$ cat src/rtl/tc_merge_ctrl.sv
// ----------------------------------------------------------------------------
// tc_merge_ctrl
//
// Purpose:
//   Sequences one K-tile accumulation job through a merge tree that has a fixed
//   issue-to-output latency. Each accepted beat is driven into the tree. The
//   first beat of a job takes a zero psum. Every later beat takes the tree's
//   own output as feedback, so no beat may issue while a previous beat is
//   still in flight. Each tree output is tagged either as an intermediate
//   partial sum or as the final result.
//
// Parameters:
//   LATENCY  merge-tree issue-to-output latency in cycles (only 3 is legal)
//   DW_CNT   width of the K-tile count and of k_idx_o
//
// Ports:
//   clk_i          single clock; all state changes on its rising edge
//   rst_ni         asynchronous active-low reset
//   start_i        start one accumulation job (ignored while busy_o = 1)
//   cfg_num_k_i    number of K-tile beats in the job
//   mult_valid_i   upstream presents one beat of products
//   mult_ready_o   controller accepts the beat this cycle
//   mt_in_valid_o  beat is driven into the merge tree this cycle
//   mt_psum_sel_o  psum mux select: 0 = zero, 1 = merge-tree feedback
//   acc_valid_o    merge-tree output holds an intermediate partial sum
//   res_valid_o    merge-tree output holds the final result
//   busy_o         job active (ISSUE or DRAIN)
//   done_o         one-cycle completion pulse
//   k_idx_o        index of the next beat to issue
//
// Optional feature (macro TC_MERGE_CTRL_PERF_EN):
//   perf_beat_cnt_o   saturating count of fired beats
//   perf_stall_cnt_o  saturating count of ISSUE cycles with mult_valid_i = 1
//                     and mult_ready_o = 0
// ----------------------------------------------------------------------------
module tc_merge_ctrl #(
    parameter int unsigned LATENCY = 3,
    parameter int unsigned DW_CNT  = 16
) (
    input  logic              clk_i,
    input  logic              rst_ni,
    input  logic              start_i,
    input  logic [DW_CNT-1:0] cfg_num_k_i,
    input  logic              mult_valid_i,
    output logic              mult_ready_o,
    output logic              mt_in_valid_o,
    output logic              mt_psum_sel_o,
    output logic              acc_valid_o,
    output logic              res_valid_o,
    output logic              busy_o,
    output logic              done_o,
    output logic [DW_CNT-1:0] k_idx_o
`ifdef TC_MERGE_CTRL_PERF_EN
    ,
    output logic [31:0]       perf_beat_cnt_o,
    output logic [31:0]       perf_stall_cnt_o
`endif
);

    // The hazard window and the valid pipeline below are sized for a 3-cycle tree.
    if (LATENCY != 3) begin : g_bad_latency
        $error("tc_merge_ctrl: LATENCY must be 3");
    end

    typedef enum logic [1:0] {
        StIdle,
        StIssue,
        StDrain
    } state_e;

    state_e              state_q, state_d;
    logic [DW_CNT-1:0]   k_idx_q, k_idx_d;
    logic [DW_CNT-1:0]   num_k_q, num_k_d;
    logic [LATENCY-1:0]  vld_q, vld_d;    // one bit per in-flight beat, oldest at MSB
    logic [LATENCY-1:0]  last_q, last_d;  // marks the in-flight beat that is the job's last
    logic                zero_done_q, zero_done_d;

    logic                fire;
    logic                last_beat;
    logic                hazard;
    logic                start_job;
    logic                start_empty;
    logic                out_vld;
    logic                out_last;

    // A beat issued in any of the last LATENCY-1 cycles has not yet produced the
    // feedback psum the next beat needs.
    assign hazard      = |vld_q[LATENCY-2:0];
    assign fire        = mult_valid_i & mult_ready_o;
    assign last_beat   = (k_idx_q == (num_k_q - DW_CNT'(1)));
    assign start_job   = (state_q == StIdle) & start_i & (cfg_num_k_i != '0);
    assign start_empty = (state_q == StIdle) & start_i & (cfg_num_k_i == '0);
    assign out_vld     = vld_q[LATENCY-1];
    assign out_last    = last_q[LATENCY-1];

    // ------------------------------------------------------------------------
    // FSM: state register
    // ------------------------------------------------------------------------
    always_ff @(posedge clk_i or negedge rst_ni) begin
        if (!rst_ni) begin
            state_q <= StIdle;
        end else begin
            state_q <= state_d;
        end
    end

    // ------------------------------------------------------------------------
    // FSM: next state
    // ------------------------------------------------------------------------
    always_comb begin
        state_d = state_q;
        unique case (state_q)
            StIdle: begin
                if (start_job) begin
                    state_d = StIssue;
                end
            end
            StIssue: begin
                if (fire && last_beat) begin
                    state_d = StDrain;
                end
            end
            StDrain: begin
                // Only the last beat can still be in flight here.
                if (out_vld) begin
                    state_d = StIdle;
                end
            end
            default: state_d = StIdle;
        endcase
    end

    // ------------------------------------------------------------------------
    // FSM: outputs
    // ------------------------------------------------------------------------
    always_comb begin
        mult_ready_o  = 1'b0;
        busy_o        = 1'b0;
        done_o        = zero_done_q;
        unique case (state_q)
            StIdle: begin
                busy_o = 1'b0;
            end
            StIssue: begin
                busy_o       = 1'b1;
                mult_ready_o = ~hazard;
            end
            StDrain: begin
                busy_o = 1'b1;
                done_o = out_vld & out_last;
            end
            default: begin
                busy_o = 1'b0;
            end
        endcase
    end

    assign mt_in_valid_o = fire;
    assign mt_psum_sel_o = (k_idx_q != '0);
    assign acc_valid_o   = out_vld & ~out_last;
    assign res_valid_o   = out_vld & out_last;
    assign k_idx_o       = k_idx_q;

    // ------------------------------------------------------------------------
    // Job counters and the in-flight pipeline
    // ------------------------------------------------------------------------
    always_comb begin
        k_idx_d     = k_idx_q;
        num_k_d     = num_k_q;
        zero_done_d = start_empty;
        vld_d       = {vld_q[LATENCY-2:0], fire};
        last_d      = {last_q[LATENCY-2:0], fire & last_beat};
        if (start_job) begin
            k_idx_d = '0;
            num_k_d = cfg_num_k_i;
        end else if (fire) begin
            k_idx_d = k_idx_q + DW_CNT'(1);
        end
    end

    always_ff @(posedge clk_i or negedge rst_ni) begin
        if (!rst_ni) begin
            k_idx_q     <= '0;
            num_k_q     <= '0;
            zero_done_q <= 1'b0;
            vld_q       <= '0;
            last_q      <= '0;
        end else begin
            k_idx_q     <= k_idx_d;
            num_k_q     <= num_k_d;
            zero_done_q <= zero_done_d;
            vld_q       <= vld_d;
            last_q      <= last_d;
        end
    end

`ifdef TC_MERGE_CTRL_PERF_EN
    // ------------------------------------------------------------------------
    // Saturating performance counters
    // ------------------------------------------------------------------------
    logic [31:0] perf_beat_q, perf_beat_d;
    logic [31:0] perf_stall_q, perf_stall_d;
    logic        stall;

    assign stall = (state_q == StIssue) & mult_valid_i & ~mult_ready_o;

    always_comb begin
        perf_beat_d  = perf_beat_q;
        perf_stall_d = perf_stall_q;
        if (fire && (perf_beat_q != '1)) begin
            perf_beat_d = perf_beat_q + 32'd1;
        end
        if (stall && (perf_stall_q != '1)) begin
            perf_stall_d = perf_stall_q + 32'd1;
        end
    end

    always_ff @(posedge clk_i or negedge rst_ni) begin
        if (!rst_ni) begin
            perf_beat_q  <= '0;
            perf_stall_q <= '0;
        end else begin
            perf_beat_q  <= perf_beat_d;
            perf_stall_q <= perf_stall_d;
        end
    end

    assign perf_beat_cnt_o  = perf_beat_q;
    assign perf_stall_cnt_o = perf_stall_q;
`endif

endmodule
$ cat config.mk
export PLATFORM = ihp-sg13g2
export DESIGN_NAME = tc_merge_ctrl
export DESIGN_NICKNAME = d
export VERILOG_FILES = /design/src/rtl/tc_merge_ctrl.sv
export SDC_FILE = /design/constraint.sdc
export NUM_CORES = 1
export LEC_CHECK = 0
export ABC_AREA = 1
export BUFFER_PORTS_ARGS = -buffer_cell sg13g2_buf_2
export CAP_MARGIN = 20
export CELL_PAD_IN_SITES_DETAIL_PLACEMENT = 0
export CELL_PAD_IN_SITES_GLOBAL_PLACEMENT = 1
export CORE_UTILIZATION = 39
export DETAILED_ROUTE_END_ITERATION = 10
export PLACE_DENSITY_LB_ADDON = 0.1
export SLEW_MARGIN = 20
export SYNTH_ARGS = -nofsm -noshare
export SYNTH_HDL_FRONTEND = slang
export SYNTH_SLANG_ARGS = --single-unit
$ cat constraint.sdc
create_clock -name clk_i -period 1.6 [get_ports clk_i]
set_clock_uncertainty 0.2 [all_clocks]
set_input_delay 0.08 -clock clk_i [delete_from_list [all_inputs] [get_ports clk_i]]
set_output_delay 0.08 -clock clk_i [all_outputs]
set_load 0.05 [all_outputs]
Yosys cells after proc, flatten, opt, wreduce, memory -nomap -nowiden
Index checks and enable logic that the tools add are counted.

storage, ports and cells
  bits in registers = 41
  input port bits = 20
  output and inout port bits = 23
  word-level logic and storage cells = 41

operators by class
  add/sub/neg operators = 2
  eq/ne operators = 6
  multiplexer cells = 9
  bitwise logic cells = 9
  reductions and logical operators = 9

operator list
  cell                                                                   count
  16-bit 2-to-1 mux                                                      2
  16-bit nonzero test                                                    2
  16-bit by 1-bit adder with 16-bit output, second input constant        1
  16-bit equality test                                                   1
  16-bit zero test                                                       1
  16-bit by 1-bit subtractor with 16-bit output, second input constant   1
  1-bit bitwise AND                                                      7
  2-bit 2-to-1 mux                                                       3
  2-bit != test, second input constant                                   3
  2-bit case mux with 3 select lines                                     1
  2-bit OR reduction                                                     2
  1-bit 2-to-1 mux                                                       3
  3-bit AND reduction                                                    1
  2-bit by 1-bit equality test with 1-bit output, second input constant  1
  2-bit equality test, second input constant                             1
  2-bit zero test                                                        1
  1-bit inverter                                                         2
  2-bit nonzero test                                                     1
  1-bit logical AND                                                      1

Logic depth before layout (Yosys ltp)
Gate-level depths: netlist of run 1.

  word-level depth = 7
  depth in mapped cells = 19
  depth with buffers taken out = 19

Least setup slack after synthesis of run 1
OpenSTA, ideal clock, no wires.

  path kind = reg-to-reg
  start point = register state_q[0]
  end point = register state_q[0]
  setup time = 123 ps
  arrival time = 1660 ps
  required time = 1277 ps
  slack = -384 ps
  stages on the path, launching flop included = 20
  buffers on the path = 0
  clock period less this slack = 1984 ps
  cells stage by stage = dfrbpq_1 > inv_4 > nor2_2 > nand2_2 > nor2b_1 > nand2_1 > nor2_1 > nand2_1 > nor2_1 > nand2_1 > nor2_1 > nand2_1 > nor2_1 > nand2_1 > nor2b_1 > nand3_1 > nor3_1 > nand2_2 > nand2_1 > nand2_1

between the ends
  cells in the longest elaborated chain, start to end = 6
  elaborated cells on any way between the ends = 13
  classes of those cells = 5 x eq/ne; 2 x mux; 3 x bitwise; 3 x reduce/logical

RTL lines
  item                                            line  text
  from (decl)                                     71    state_e state_q, state_d;
  from (signal assigned)                          101   state_q <= StIdle;
  from (signal assigned)                          103   state_q <= state_d;
  2-bit by 1-bit equality test with 1-bit output  140   unique case (state_q)
  1-bit 2-to-1 mux                                140
  1-bit bitwise AND                               89    assign fire = mult_valid_i & mult_ready_o;
  net mt_in_valid_o                               46    output logic mt_in_valid_o,
  1-bit logical AND                               119   if (fire && last_beat) begin
  2-bit != test (no source line)                  -
  3-bit AND reduction (no source line)            -

The timed path passes the listed nets, and every way through them passes these cells.
A chain may end at the register's enable or synchronous reset.

Worst setup path in the final report of run 1
  start point = register state_q[0]
  end point = register k_idx_q[14] (netlist: k_idx_o[14])

between the ends
  cells in the longest elaborated chain, start to end = 4
  elaborated cells on any way between the ends = 8
  classes of those cells = 1 x eq/ne; 2 x mux; 3 x bitwise; 2 x reduce/logical

RTL lines
  item                                                                               line     text
  2-bit by 1-bit equality test with 1-bit output or 2-bit zero test (tied branches)  140, 91
  1-bit 2-to-1 mux or 1-bit bitwise AND (tied branches)                              140, 91
  1-bit bitwise AND (on tied branches)                                               89, 91
  2-bit nonzero test (no source line) or 16-bit 2-to-1 mux (tied branches)           -
  to (signal assigned)                                                               189      k_idx_q <= k_idx_d;
  to (decl)                                                                          72       logic [DW_CNT-1:0] k_idx_q, k_idx_d;

Several ways; a longest one is shown, not always the timed one.

==> impl_metrics.env, run 1 <==
export IMPL_whs_ns=-0.000804
export IMPL_finalWeightedCongestion=0.491
export IMPL_netlist_area_mm2=0.00404
export IMPL_violations="hold timing, setup timing"
export IMPL_syn_nets=298
export IMPL_root_buffer="buf_4"
export IMPL_grt_max_degree=9
export IMPL_drtIter0Drc=93
export IMPL_cp_start_kind="flip-flop"
export IMPL_stdcell_area_mm2=0.00555
export IMPL_syn_inst=278
export IMPL_vias_per_cell=4.94
export IMPL_utilization=0.558
export IMPL_layout_common_cells="nand2_1, buf_1, buf_2, inv_1, dfrbpq_1"
export IMPL_drt_pass1_iterations=4
export IMPL_die_w_um=137
export IMPL_end_kind="flip-flop"
export IMPL_ys_types=22
export IMPL_synth_warnings=1
export IMPL_cts_buffer_depth=2
export IMPL_ir_drop_uv=11000
export IMPL_fin_setup_tns_ns=-1.38
export IMPL_grt_overflow=0
export IMPL_min_path_type="flip-flop to flip-flop"
export IMPL_path_max_fanout=4
export IMPL_num_nets_final=431
export IMPL_pre_cts_slack_ns=-0.268
export IMPL_fin_crit_ns=1.81
export IMPL_p_leak_nw=300
export IMPL_drive_above_1_share=0.248
export IMPL_total_power_mw=3.47
export IMPL_dieArea_mm2=0.0187
export IMPL_via_count=2056
export IMPL_dp_final_hpwl_mm=6.14
export IMPL_cts_sinks=41
export IMPL_io_pins=43
export IMPL_wirelength_mm=7.86
export IMPL_drv_slew=0
export IMPL_worst_slew_pin_slew_ns=0.215
export IMPL_taps=0
export IMPL_initial_utilization=0.406
export IMPL_final_cells=416
export IMPL_period_share=1.13
export IMPL_synth_seq_cells=41
export IMPL_multi_input_area_mm2=0.00186
export IMPL_layout_area_seq_mm2=0.00201
export IMPL_clk_latency_ns=0.23
export IMPL_clk_pin_slew_worst_paths_ns=0.05
export IMPL_path_class="flip-flop to flip-flop"
export IMPL_placed_cell_area_mm2=0.00481
export IMPL_placement_rows=26
export IMPL_antenna_found_initial=0
export IMPL_drv_cap=0
export IMPL_setup_viol=8
export IMPL_power_per_cell_area_mw_per_mm2=626
export IMPL_die_h_um=137
export IMPL_h_tree_depth=3
export IMPL_grt_usage=0.0622
export IMPL_dp_cells=368
export IMPL_fill_cells=599
export IMPL_finalHoldViolations=1
export IMPL_setup_ws_ns=-0.205
export IMPL_core_mm2=0.00995
export IMPL_cts_tree="built"
export IMPL_port_buffers=42
export IMPL_ant_nets=0
export IMPL_rsz0062_at_grt="yes"
export IMPL_wl_per_cell_um=18.9
export IMPL_slew_headroom=0.914
export IMPL_critical_path_arrival_ns=1.72
export IMPL_fmax_mhz=554
export IMPL_num_antenna_cells=0
export IMPL_grt_pass1_wl_mm=12.9
export IMPL_required_ns=1.52
export IMPL_drv_fanout=0
export IMPL_yosysSeqAreaShare=0.498
export IMPL_syn_avg_cell_area_um2=14.5
export IMPL_status="finished, violations left"
export IMPL_grt_pass1_vias=2236
export IMPL_area_growth_pct=37.5
export IMPL_drc=0
export IMPL_numCtsBuffers=9
what timing repair did:
action                                  CTS  global route
endpoints found under the setup margin    9            31
hold buffers                             23             0
hold endpoints to repair                 26             0
pin swaps                                 1            12
resized for setup                         2            24
setup buffers                            11             7
metal layers:
metal / wire [um] / up-vias / part of all wire / global-route usage
Metal1: - / 1189 / - / -
Metal2: 4120 / 849 / 0.52 / 0.152
Metal4: 129 / 0 / 0.016 / 0
Metal5: 0 / - / 0 / 0
Metal3: 3610 / 18 / 0.46 / 0.102
path summary, 6_finish.rpt:
path	start	endpoint	slack (ns)	cells after the start
setup / recovery	state_q[0]$_DFFE_PN0P_	k_idx_o[14]$_DFFE_PN0P_	-0.21	17
min in group asynchronous	rst_ni	num_k_q[13]$_DFFE_PN0P_	0.26	2
max in group asynchronous	rst_ni	k_idx_o[7]$_DFFE_PN0P_	0.53	4
setup reg to reg	state_q[0]$_DFFE_PN0P_	k_idx_o[14]$_DFFE_PN0P_	-0.21	17
hold / removal	last_q[1]$_DFF_PN0_	last_q[2]$_DFF_PN0_	-0.0008	0
hold reg to reg	last_q[1]$_DFF_PN0_	last_q[2]$_DFF_PN0_	-0.0008	0
area by class of cell:
cell class,instances,area share
flip-flops and latches,41,0.363
repair buffers,126,0.229
multi-input cells,193,0.335
clock buffers,9,0.0235
clock inverters,7,0.00686
inverters,40,0.0435
power by group:
| part | internal (mW) | switching, mW |
|---|---|---|
| registers | 1.76 | 0.121 |
| clock network | 0.220 | 0.248 |
| logic | 0.489 | 0.639 |
Yosys cell counts:
cell type | number | area, um^2
mux2_1 | 2 | 36.3
nand2b_1 | 2 | 18.1
inv_4 | 2 | 21.8
inv_1 | 38 | 207
nand3_1 | 14 | 127
nor3_1 | 16 | 145
nor4_1 | 6 | 65.3
and2_1 | 1 | 9.07
nor2_1 | 31 | 225
buf_1 | 4 | 29.0
nor2b_1 | 4 | 36.3
o21ai_1 | 11 | 99.8
nand2_2 | 6 | 65.3
nor2_2 | 6 | 65.3
nand2_1 | 58 | 421
xnor2_1 | 14 | 203
nor2b_2 | 1 | 12.7
nand4_1 | 6 | 65.3
a21oi_1 | 9 | 81.6
nand3b_1 | 1 | 12.7
dfrbpq_1 | 41 | 2010
nor3_2 | 5 | 81.6
cells by family after synthesis:
family / Yosys count / share of synthesized area
AO/OA/AOI/OAI: 20 / 0.0449
XOR/XNOR: 14 / 0.0503
buffers and inverters: 44 / 0.0638
flip-flops: 41 / 0.498
multiplexers: 2 / 0.00899
AND/OR/NAND/NOR: 157 / 0.334
critical path, stage by stage (launching register included):
cell,delay [ns]
dfrbpq_2,0.20
inv_4,0.03
nor2_2,0.06
nand2_2,0.07
nor3_2,0.11
nand2_2,0.08
nor2_2,0.07
nand2_2,0.06
nor2_2,0.07
nand2_2,0.06
nor3_2,0.09
nand2_2,0.08
inv_4,0.03
nand3_1,0.11
nor3_2,0.15
buf_1,0.11
o21ai_1,0.06
nor2_1,0.06
registers in the layout, indices dropped and copies added, names as in the netlist:
register     count
k_idx_o         16
num_k_q         16
last_q           3
vld_q            3
state_q          2
zero_done_q      1
Power figures use the tool's default switching activity.
==> run 2, diff against run 1 <==
CORE_UTILIZATION = 47   (was 39)
clock period = 2.3 ns   (was 1.6 ns; I/O delays follow)
==> run 2 against run 1 <==
  * The run ends with hold timing unresolved
  * Global-route usage rose by 0.54 points
  * Register-to-register slack improved by 0.49 ns
  * Non-clock buffer count fell by 52
  * Critical endpoint is now k_idx_o[15]$_DFFE_PN0P_
  * Utilization rose by 3.6 points
  * Combinational power fell by 43%
  * Hold slack barely moved
  * Total power fell by 34%
  * Clock-buffer cell count did not move
  * First-iteration DRC count rose by 47%
  * Highest routed layer unchanged
  * Critical path depth did not move
  * Wire length fell by 7.7%
  * Die area fell by 13%
==> impl_metrics.env, run 2 (synthesized netlist as in run 1, its figures left out) <==
export IMPL_status="finished, violations left"
export IMPL_violations="hold timing"
export IMPL_wirelength_mm=7.26
export IMPL_cp_slowest_cell="dfrbpq_1"
export IMPL_power_per_cell_area_mw_per_mm2=464
export IMPL_h_tree_depth=3
export IMPL_via_count=1900
export IMPL_area_growth_pct=22.9
export IMPL_fin_setup_tns_ns=0
export IMPL_crit_chain="inv_4 > nor2_2 > nand2_2 > nor3_2 > nand2_2 > nor2_2 > nand2_2 > nor2_2 > nand2_2 > nor3_2 > nand2_2 > inv_4 > nand3_1 > nor3_2 > and2_1 > nor2_2 > nor2_2"
export IMPL_drive_above_1_share=0.195
export IMPL_r2r_cells=17
export IMPL_cts_buffer_depth=2
export IMPL_clk_pin_slew_worst_paths_ns=0.05
export IMPL_slew_headroom=0.904
export IMPL_die_h_um=128
export IMPL_multi_input_area_mm2=0.00177
export IMPL_min_path_type="flip-flop to flip-flop"
export IMPL_rsz0062_at_grt="no"
export IMPL_root_buffer="buf_4"
export IMPL_p_leak_nw=237
export IMPL_rr_endpoint="k_idx_o[15]$_DFFE_PN0P_"
export IMPL_r2r_start="state_q[0]$_DFFE_PN0P_"
export IMPL_numCtsBuffers=9
export IMPL_antenna_found_initial=0
export IMPL_initial_utilization=0.483
export IMPL_ant_nets=0
export IMPL_dp_final_hpwl_mm=5.59
export IMPL_worst_slew_pin_slew_ns=0.240
export IMPL_clk_latency_ns=0.23
export IMPL_die_w_um=128
export IMPL_vias_per_cell=5.22
export IMPL_required_ns=2.22
export IMPL_fin_crit_ns=2.01
export IMPL_cts_sinks=41
export IMPL_mostFrequentLayoutCell="nand2_1"
export IMPL_finalHoldViolations=1
export IMPL_r2r_slack_ns=0.29
export IMPL_cts_tree="built"
export IMPL_drv_slew=0
export IMPL_path_class="flip-flop to flip-flop"
export IMPL_min_delay_start="last_q[1]$_DFF_PN0_"
export IMPL_drc=0
export IMPL_grt_overflow=0
export IMPL_layout_area_seq_mm2=0.00201
export IMPL_critical_path_arrival_ns=1.93
export IMPL_critPathMaxStageDelay_ns=0.21
export IMPL_startpoint="state_q[0]$_DFFE_PN0P_"
export IMPL_utilization=0.594
export IMPL_path_max_fanout=4
export IMPL_layout_common_cells="nand2_1, inv_1, buf_2, dfrbpq_1, nor2_1"
export IMPL_grt_pass1_wl_mm=11.9
export IMPL_cp_start_kind="flip-flop"
export IMPL_crit_buf_inv=2
export IMPL_finalWeightedCongestion=0.498
export IMPL_period_share=0.875
export IMPL_setup_viol=0
export IMPL_taps=0
export IMPL_fmax_mhz=497
export IMPL_whs_ns=-0.000840
export IMPL_drt_pass1_iterations=4
export IMPL_fill_cells=463
export IMPL_drtIter0Drc=137
export IMPL_grt_pass1_vias=2025
export IMPL_hold_depth=0
export IMPL_drv_fanout=0
export IMPL_num_nets_final=379
export IMPL_io_pins=43
export IMPL_placement_rows=24
export IMPL_cp_top_family="simple AND/OR/NAND/NOR gates"
export IMPL_num_antenna_cells=0
export IMPL_core_mm2=0.00836
export IMPL_grt_usage=0.0676
export IMPL_ir_drop_uv=3990
export IMPL_drv_cap=0
export IMPL_wl_per_cell_um=19.9
export IMPL_grt_max_degree=9
export IMPL_port_buffers=42
export IMPL_dieArea_mm2=0.0163
export IMPL_min_to="last_q[2]$_DFF_PN0_"
export IMPL_end_kind="flip-flop"
[run 2: timing repair]
item | CTS | global route
hold buffers | 19 | 0
setup buffers | 0 | 1
endpoints found under the hold margin | 25 | 0
setup endpoints to repair | 0 | 1
resized for setup | 0 | 0
[run 2: area by class of cell]
type                    count  share of cell area
clock inverters             7             0.00768
multi-input cells         193               0.357
repair buffers             74               0.158
inverters                  40              0.0461
flip-flops and latches     41               0.405
clock buffers               9              0.0263
[run 2: routing by layer]
layer   up-vias  GRT usage  part of all wire  wire (um)
Metal1     1086          -                 -          -
Metal2      803      0.168              0.54       3890
Metal3       11      0.109              0.46       3320
Metal4        0          0            0.0069         50
Metal5        -          0                 0          0
[run 2: where the power goes]
group / switching [mW] / internal, mW
Clock: 0.168 / 0.153
Sequential: 0.111 / 1.22
Combinational: 0.381 / 0.268
[run 2: worst max path at each step]
| stage | endpoint | slack (ns) | cells after the start |
|---|---|---|---|
| 2_1_floorplan | state_q[0]$_DFFE_PN0P_ | 0.32 | 19 |
| 3_3_place_gp | k_idx_o[15]$_DFFE_PN0P_ | 0.30 | 17 |
| 3_5_place_dp | k_idx_o[15]$_DFFE_PN0P_ | 0.28 | 17 |
| 4_1_cts | k_idx_o[15]$_DFFE_PN0P_ | 0.26 | 17 |
| 5_1_grt | state_q[0]$_DFFE_PN0P_ | 0.07 | 14 |
| 6_report | k_idx_o[15]$_DFFE_PN0P_ | 0.29 | 17 |
[run 2: stage by stage]
stage / instance area (um^2) / power [mW] / cells / setup WS (ns) / hold WS [ns]
global route: 4960 / 2.44 / 364 / 0.0657 / 0.00501
finish: 4960 / 2.30 / 364 / 0.287 / -0.000840
CTS: 4960 / 2.32 / 363 / 0.261 / 0.00221
floorplan: 4040 / 1.81 / 278 / 0.316 / -0.0164
global placement: 4480 / 1.97 / 328 / 0.295 / -0.0139
detailed placement: 4480 / 1.98 / 328 / 0.277 / -0.0126
==> run 3, diff against run 2 <==
CORE_MARGIN = 24   (was not set)
PLACE_DENSITY = 0.92   (was not set)
PLACE_DENSITY_LB_ADDON = not set   (was 0.1)
==> run 3 against run 2 <==
  * Via count is 2.0% higher
  * Wire length is 5.3% higher
  * The flow still finishes with violations (hold timing)
  * Die area is 21% higher
  * Hold slack hardly changed
  * Critical endpoint unchanged
  * Clock power barely moved
  * Total power is 0.21% higher
  * Combinational power barely moved
  * Utilization increased by 2.2 points
  * Fmax rose by 0.24%
  * Cell count decreased by 0.55%
  * Clock-buffer cell count is the same
  * Non-clock buffer count is 2 lower
==> impl_metrics.env, run 3 (synthesized netlist as in run 1, its figures left out) <==
export IMPL_fin_crit_ns=2.01
export IMPL_h_tree_depth=3
export IMPL_setup_ws_ns=0.292
export IMPL_layout_area_seq_mm2=0.00201
export IMPL_cp_start_kind="flip-flop"
export IMPL_end_kind="flip-flop"
export IMPL_total_power_mw=2.31
export IMPL_r2r_start="state_q[0]$_DFFE_PN0P_"
export IMPL_pre_cts_slack_ns=0.306
export IMPL_dp_final_hpwl_mm=5.86
export IMPL_cts_setup_buffers=0
export IMPL_cp_top_family="simple AND/OR/NAND/NOR gates"
export IMPL_finalWeightedCongestion=0.517
export IMPL_p_leak_nw=220
export IMPL_ant_nets=0
export IMPL_dieArea_mm2=0.0198
export IMPL_placement_rows=23
export IMPL_drt_pass1_iterations=4
export IMPL_wirelength_mm=7.65
export IMPL_cts_sinks=41
export IMPL_via_count=1938
export IMPL_grt_pass1_wl_mm=12.2
export IMPL_wl_per_cell_um=21.1
export IMPL_multi_input_area_mm2=0.00177
export IMPL_mostFrequentLayoutCell="nand2_1"
export IMPL_crit_chain="inv_4 > nor2_2 > nand2_2 > nor3_2 > nand2_2 > nor2_2 > nand2_2 > nor2_2 > nand2_2 > nor3_2 > nand2_2 > inv_4 > nand3_1 > nor3_2 > and2_1 > nor2_2 > nor2_2"
export IMPL_drv_cap=0
export IMPL_die_h_um=141
export IMPL_fill_cells=435
export IMPL_grt_overflow=0
export IMPL_root_buffer="buf_4"
export IMPL_cts_tree="built"
export IMPL_slew_headroom=0.895
export IMPL_cp_slowest_cell="dfrbpq_1"
export IMPL_rr_endpoint="k_idx_o[15]$_DFFE_PN0P_"
export IMPL_fin_setup_tns_ns=0
export IMPL_fmax_mhz=498
export IMPL_clk_latency_ns=0.23
export IMPL_rsz0062_at_grt="no"
export IMPL_drtIter0Drc=101
export IMPL_grt_usage=0.0555
export IMPL_period_share=0.873
export IMPL_ir_drop_uv=8010
export IMPL_clk_pin_slew_worst_paths_ns=0.04
export IMPL_setup_viol=0
export IMPL_r2r_slack_ns=0.29
export IMPL_worst_slew_pin_slew_ns=0.263
export IMPL_grt_max_degree=9
export IMPL_critPathMaxStageDelay_ns=0.21
export IMPL_cts_buffer_depth=2
export IMPL_port_buffers=42
export IMPL_violations="hold timing"
export IMPL_whs_ns=-0.000615
export IMPL_r2r_cells=17
export IMPL_drc=0
export IMPL_critical_path_arrival_ns=1.92
export IMPL_vias_per_cell=5.35
export IMPL_cp_depth=17
export IMPL_drv_fanout=0
export IMPL_min_path_type="flip-flop to flip-flop"
export IMPL_status="finished, violations left"
export IMPL_initial_utilization=0.501
export IMPL_taps=0
export IMPL_endpoint="k_idx_o[15]$_DFFE_PN0P_"
export IMPL_grt_pass1_vias=1989
export IMPL_required_ns=2.21
export IMPL_drv_slew=0
export IMPL_startpoint="state_q[0]$_DFFE_PN0P_"
export IMPL_num_nets_final=377
export IMPL_antenna_found_initial=0
export IMPL_area_growth_pct=22.8
export IMPL_placed_cell_area_mm2=0.00446
export IMPL_crit_buf_inv=2
export IMPL_num_antenna_cells=0
export IMPL_layout_common_cells="nand2_1, inv_1, buf_2, dfrbpq_1, nor2_1"
export IMPL_path_class="flip-flop to flip-flop"
export IMPL_die_w_um=141
export IMPL_io_pins=43
export IMPL_finalHoldViolations=1
export IMPL_path_max_fanout=4
export IMPL_stdcell_area_mm2=0.00496
export IMPL_drive_above_1_share=0.196
export IMPL_core_mm2=0.00805
export IMPL_power_per_cell_area_mw_per_mm2=465
export IMPL_numCtsBuffers=9
[run 3: repair_timing]
item / 4_1_cts / 5_1_grt
resized for setup: 0 / 0
hold buffers: 20 / 0
hold endpoints to repair: 25 / 0
[run 3: cell type report]
cell class,instances,area share
multi-input combinational,193,0.357
clock buffer,9,0.0264
timing repair buffer,72,0.157
inverter,40,0.0461
sequential,41,0.405
clock inverter,7,0.00769
[run 3: worst min path at each step]
stage                     slack (ns)  depth (start not counted)                start                  end
after floorplan                -0.02                          0  last_q[0]$_DFF_PN0_  last_q[1]$_DFF_PN0_
after global placement         -0.01                          0  last_q[0]$_DFF_PN0_  last_q[1]$_DFF_PN0_
after detailed placement       -0.01                          0  last_q[1]$_DFF_PN0_  last_q[2]$_DFF_PN0_
after CTS                      0.001                          0  last_q[0]$_DFF_PN0_  last_q[1]$_DFF_PN0_
after global routing           0.006                          0  last_q[0]$_DFF_PN0_  last_q[1]$_DFF_PN0_
final                        -0.0006                          0  last_q[0]$_DFF_PN0_  last_q[1]$_DFF_PN0_
[run 3: metrics by stage]
step	instances	hold WS, ns	util
after floorplan	278	-0.0164	-
after global placement	326	-0.0149	0.554
after detailed placement	326	-0.0129	0.554
after CTS	362	0.00146	0.615
after global routing	362	0.00645	0.615
final	362	-0.000615	0.615
[run 3: routing by layer]
| layer | vias up | routed length, um | global-route usage |
|---|---|---|---|
| Metal5 | - | 0 | 0 |
| Metal4 | 0 | 136 | 0.000939 |
| Metal3 | 17 | 3650 | 0.0946 |
| Metal2 | 841 | 3860 | 0.130 |
| Metal1 | 1080 | - | - |
[run 3: worst reg2reg max path, stage by stage, from the launching register on]
cell	delay, ns
dfrbpq_1	0.21
inv_4	0.03
nor2_2	0.08
nand2_2	0.08
nor3_2	0.13
nand2_2	0.08
nor2_2	0.09
nand2_2	0.07
nor2_2	0.08
nand2_2	0.08
nor3_2	0.12
nand2_2	0.08
inv_4	0.04
nand3_1	0.14
nor3_2	0.15
and2_1	0.14
nor2_2	0.04
nor2_2	0.05
[run 3: power breakdown]
part	internal, mW	switching [mW]
Clock	0.153	0.171
Combinational	0.266	0.385
Sequential	1.22	0.112
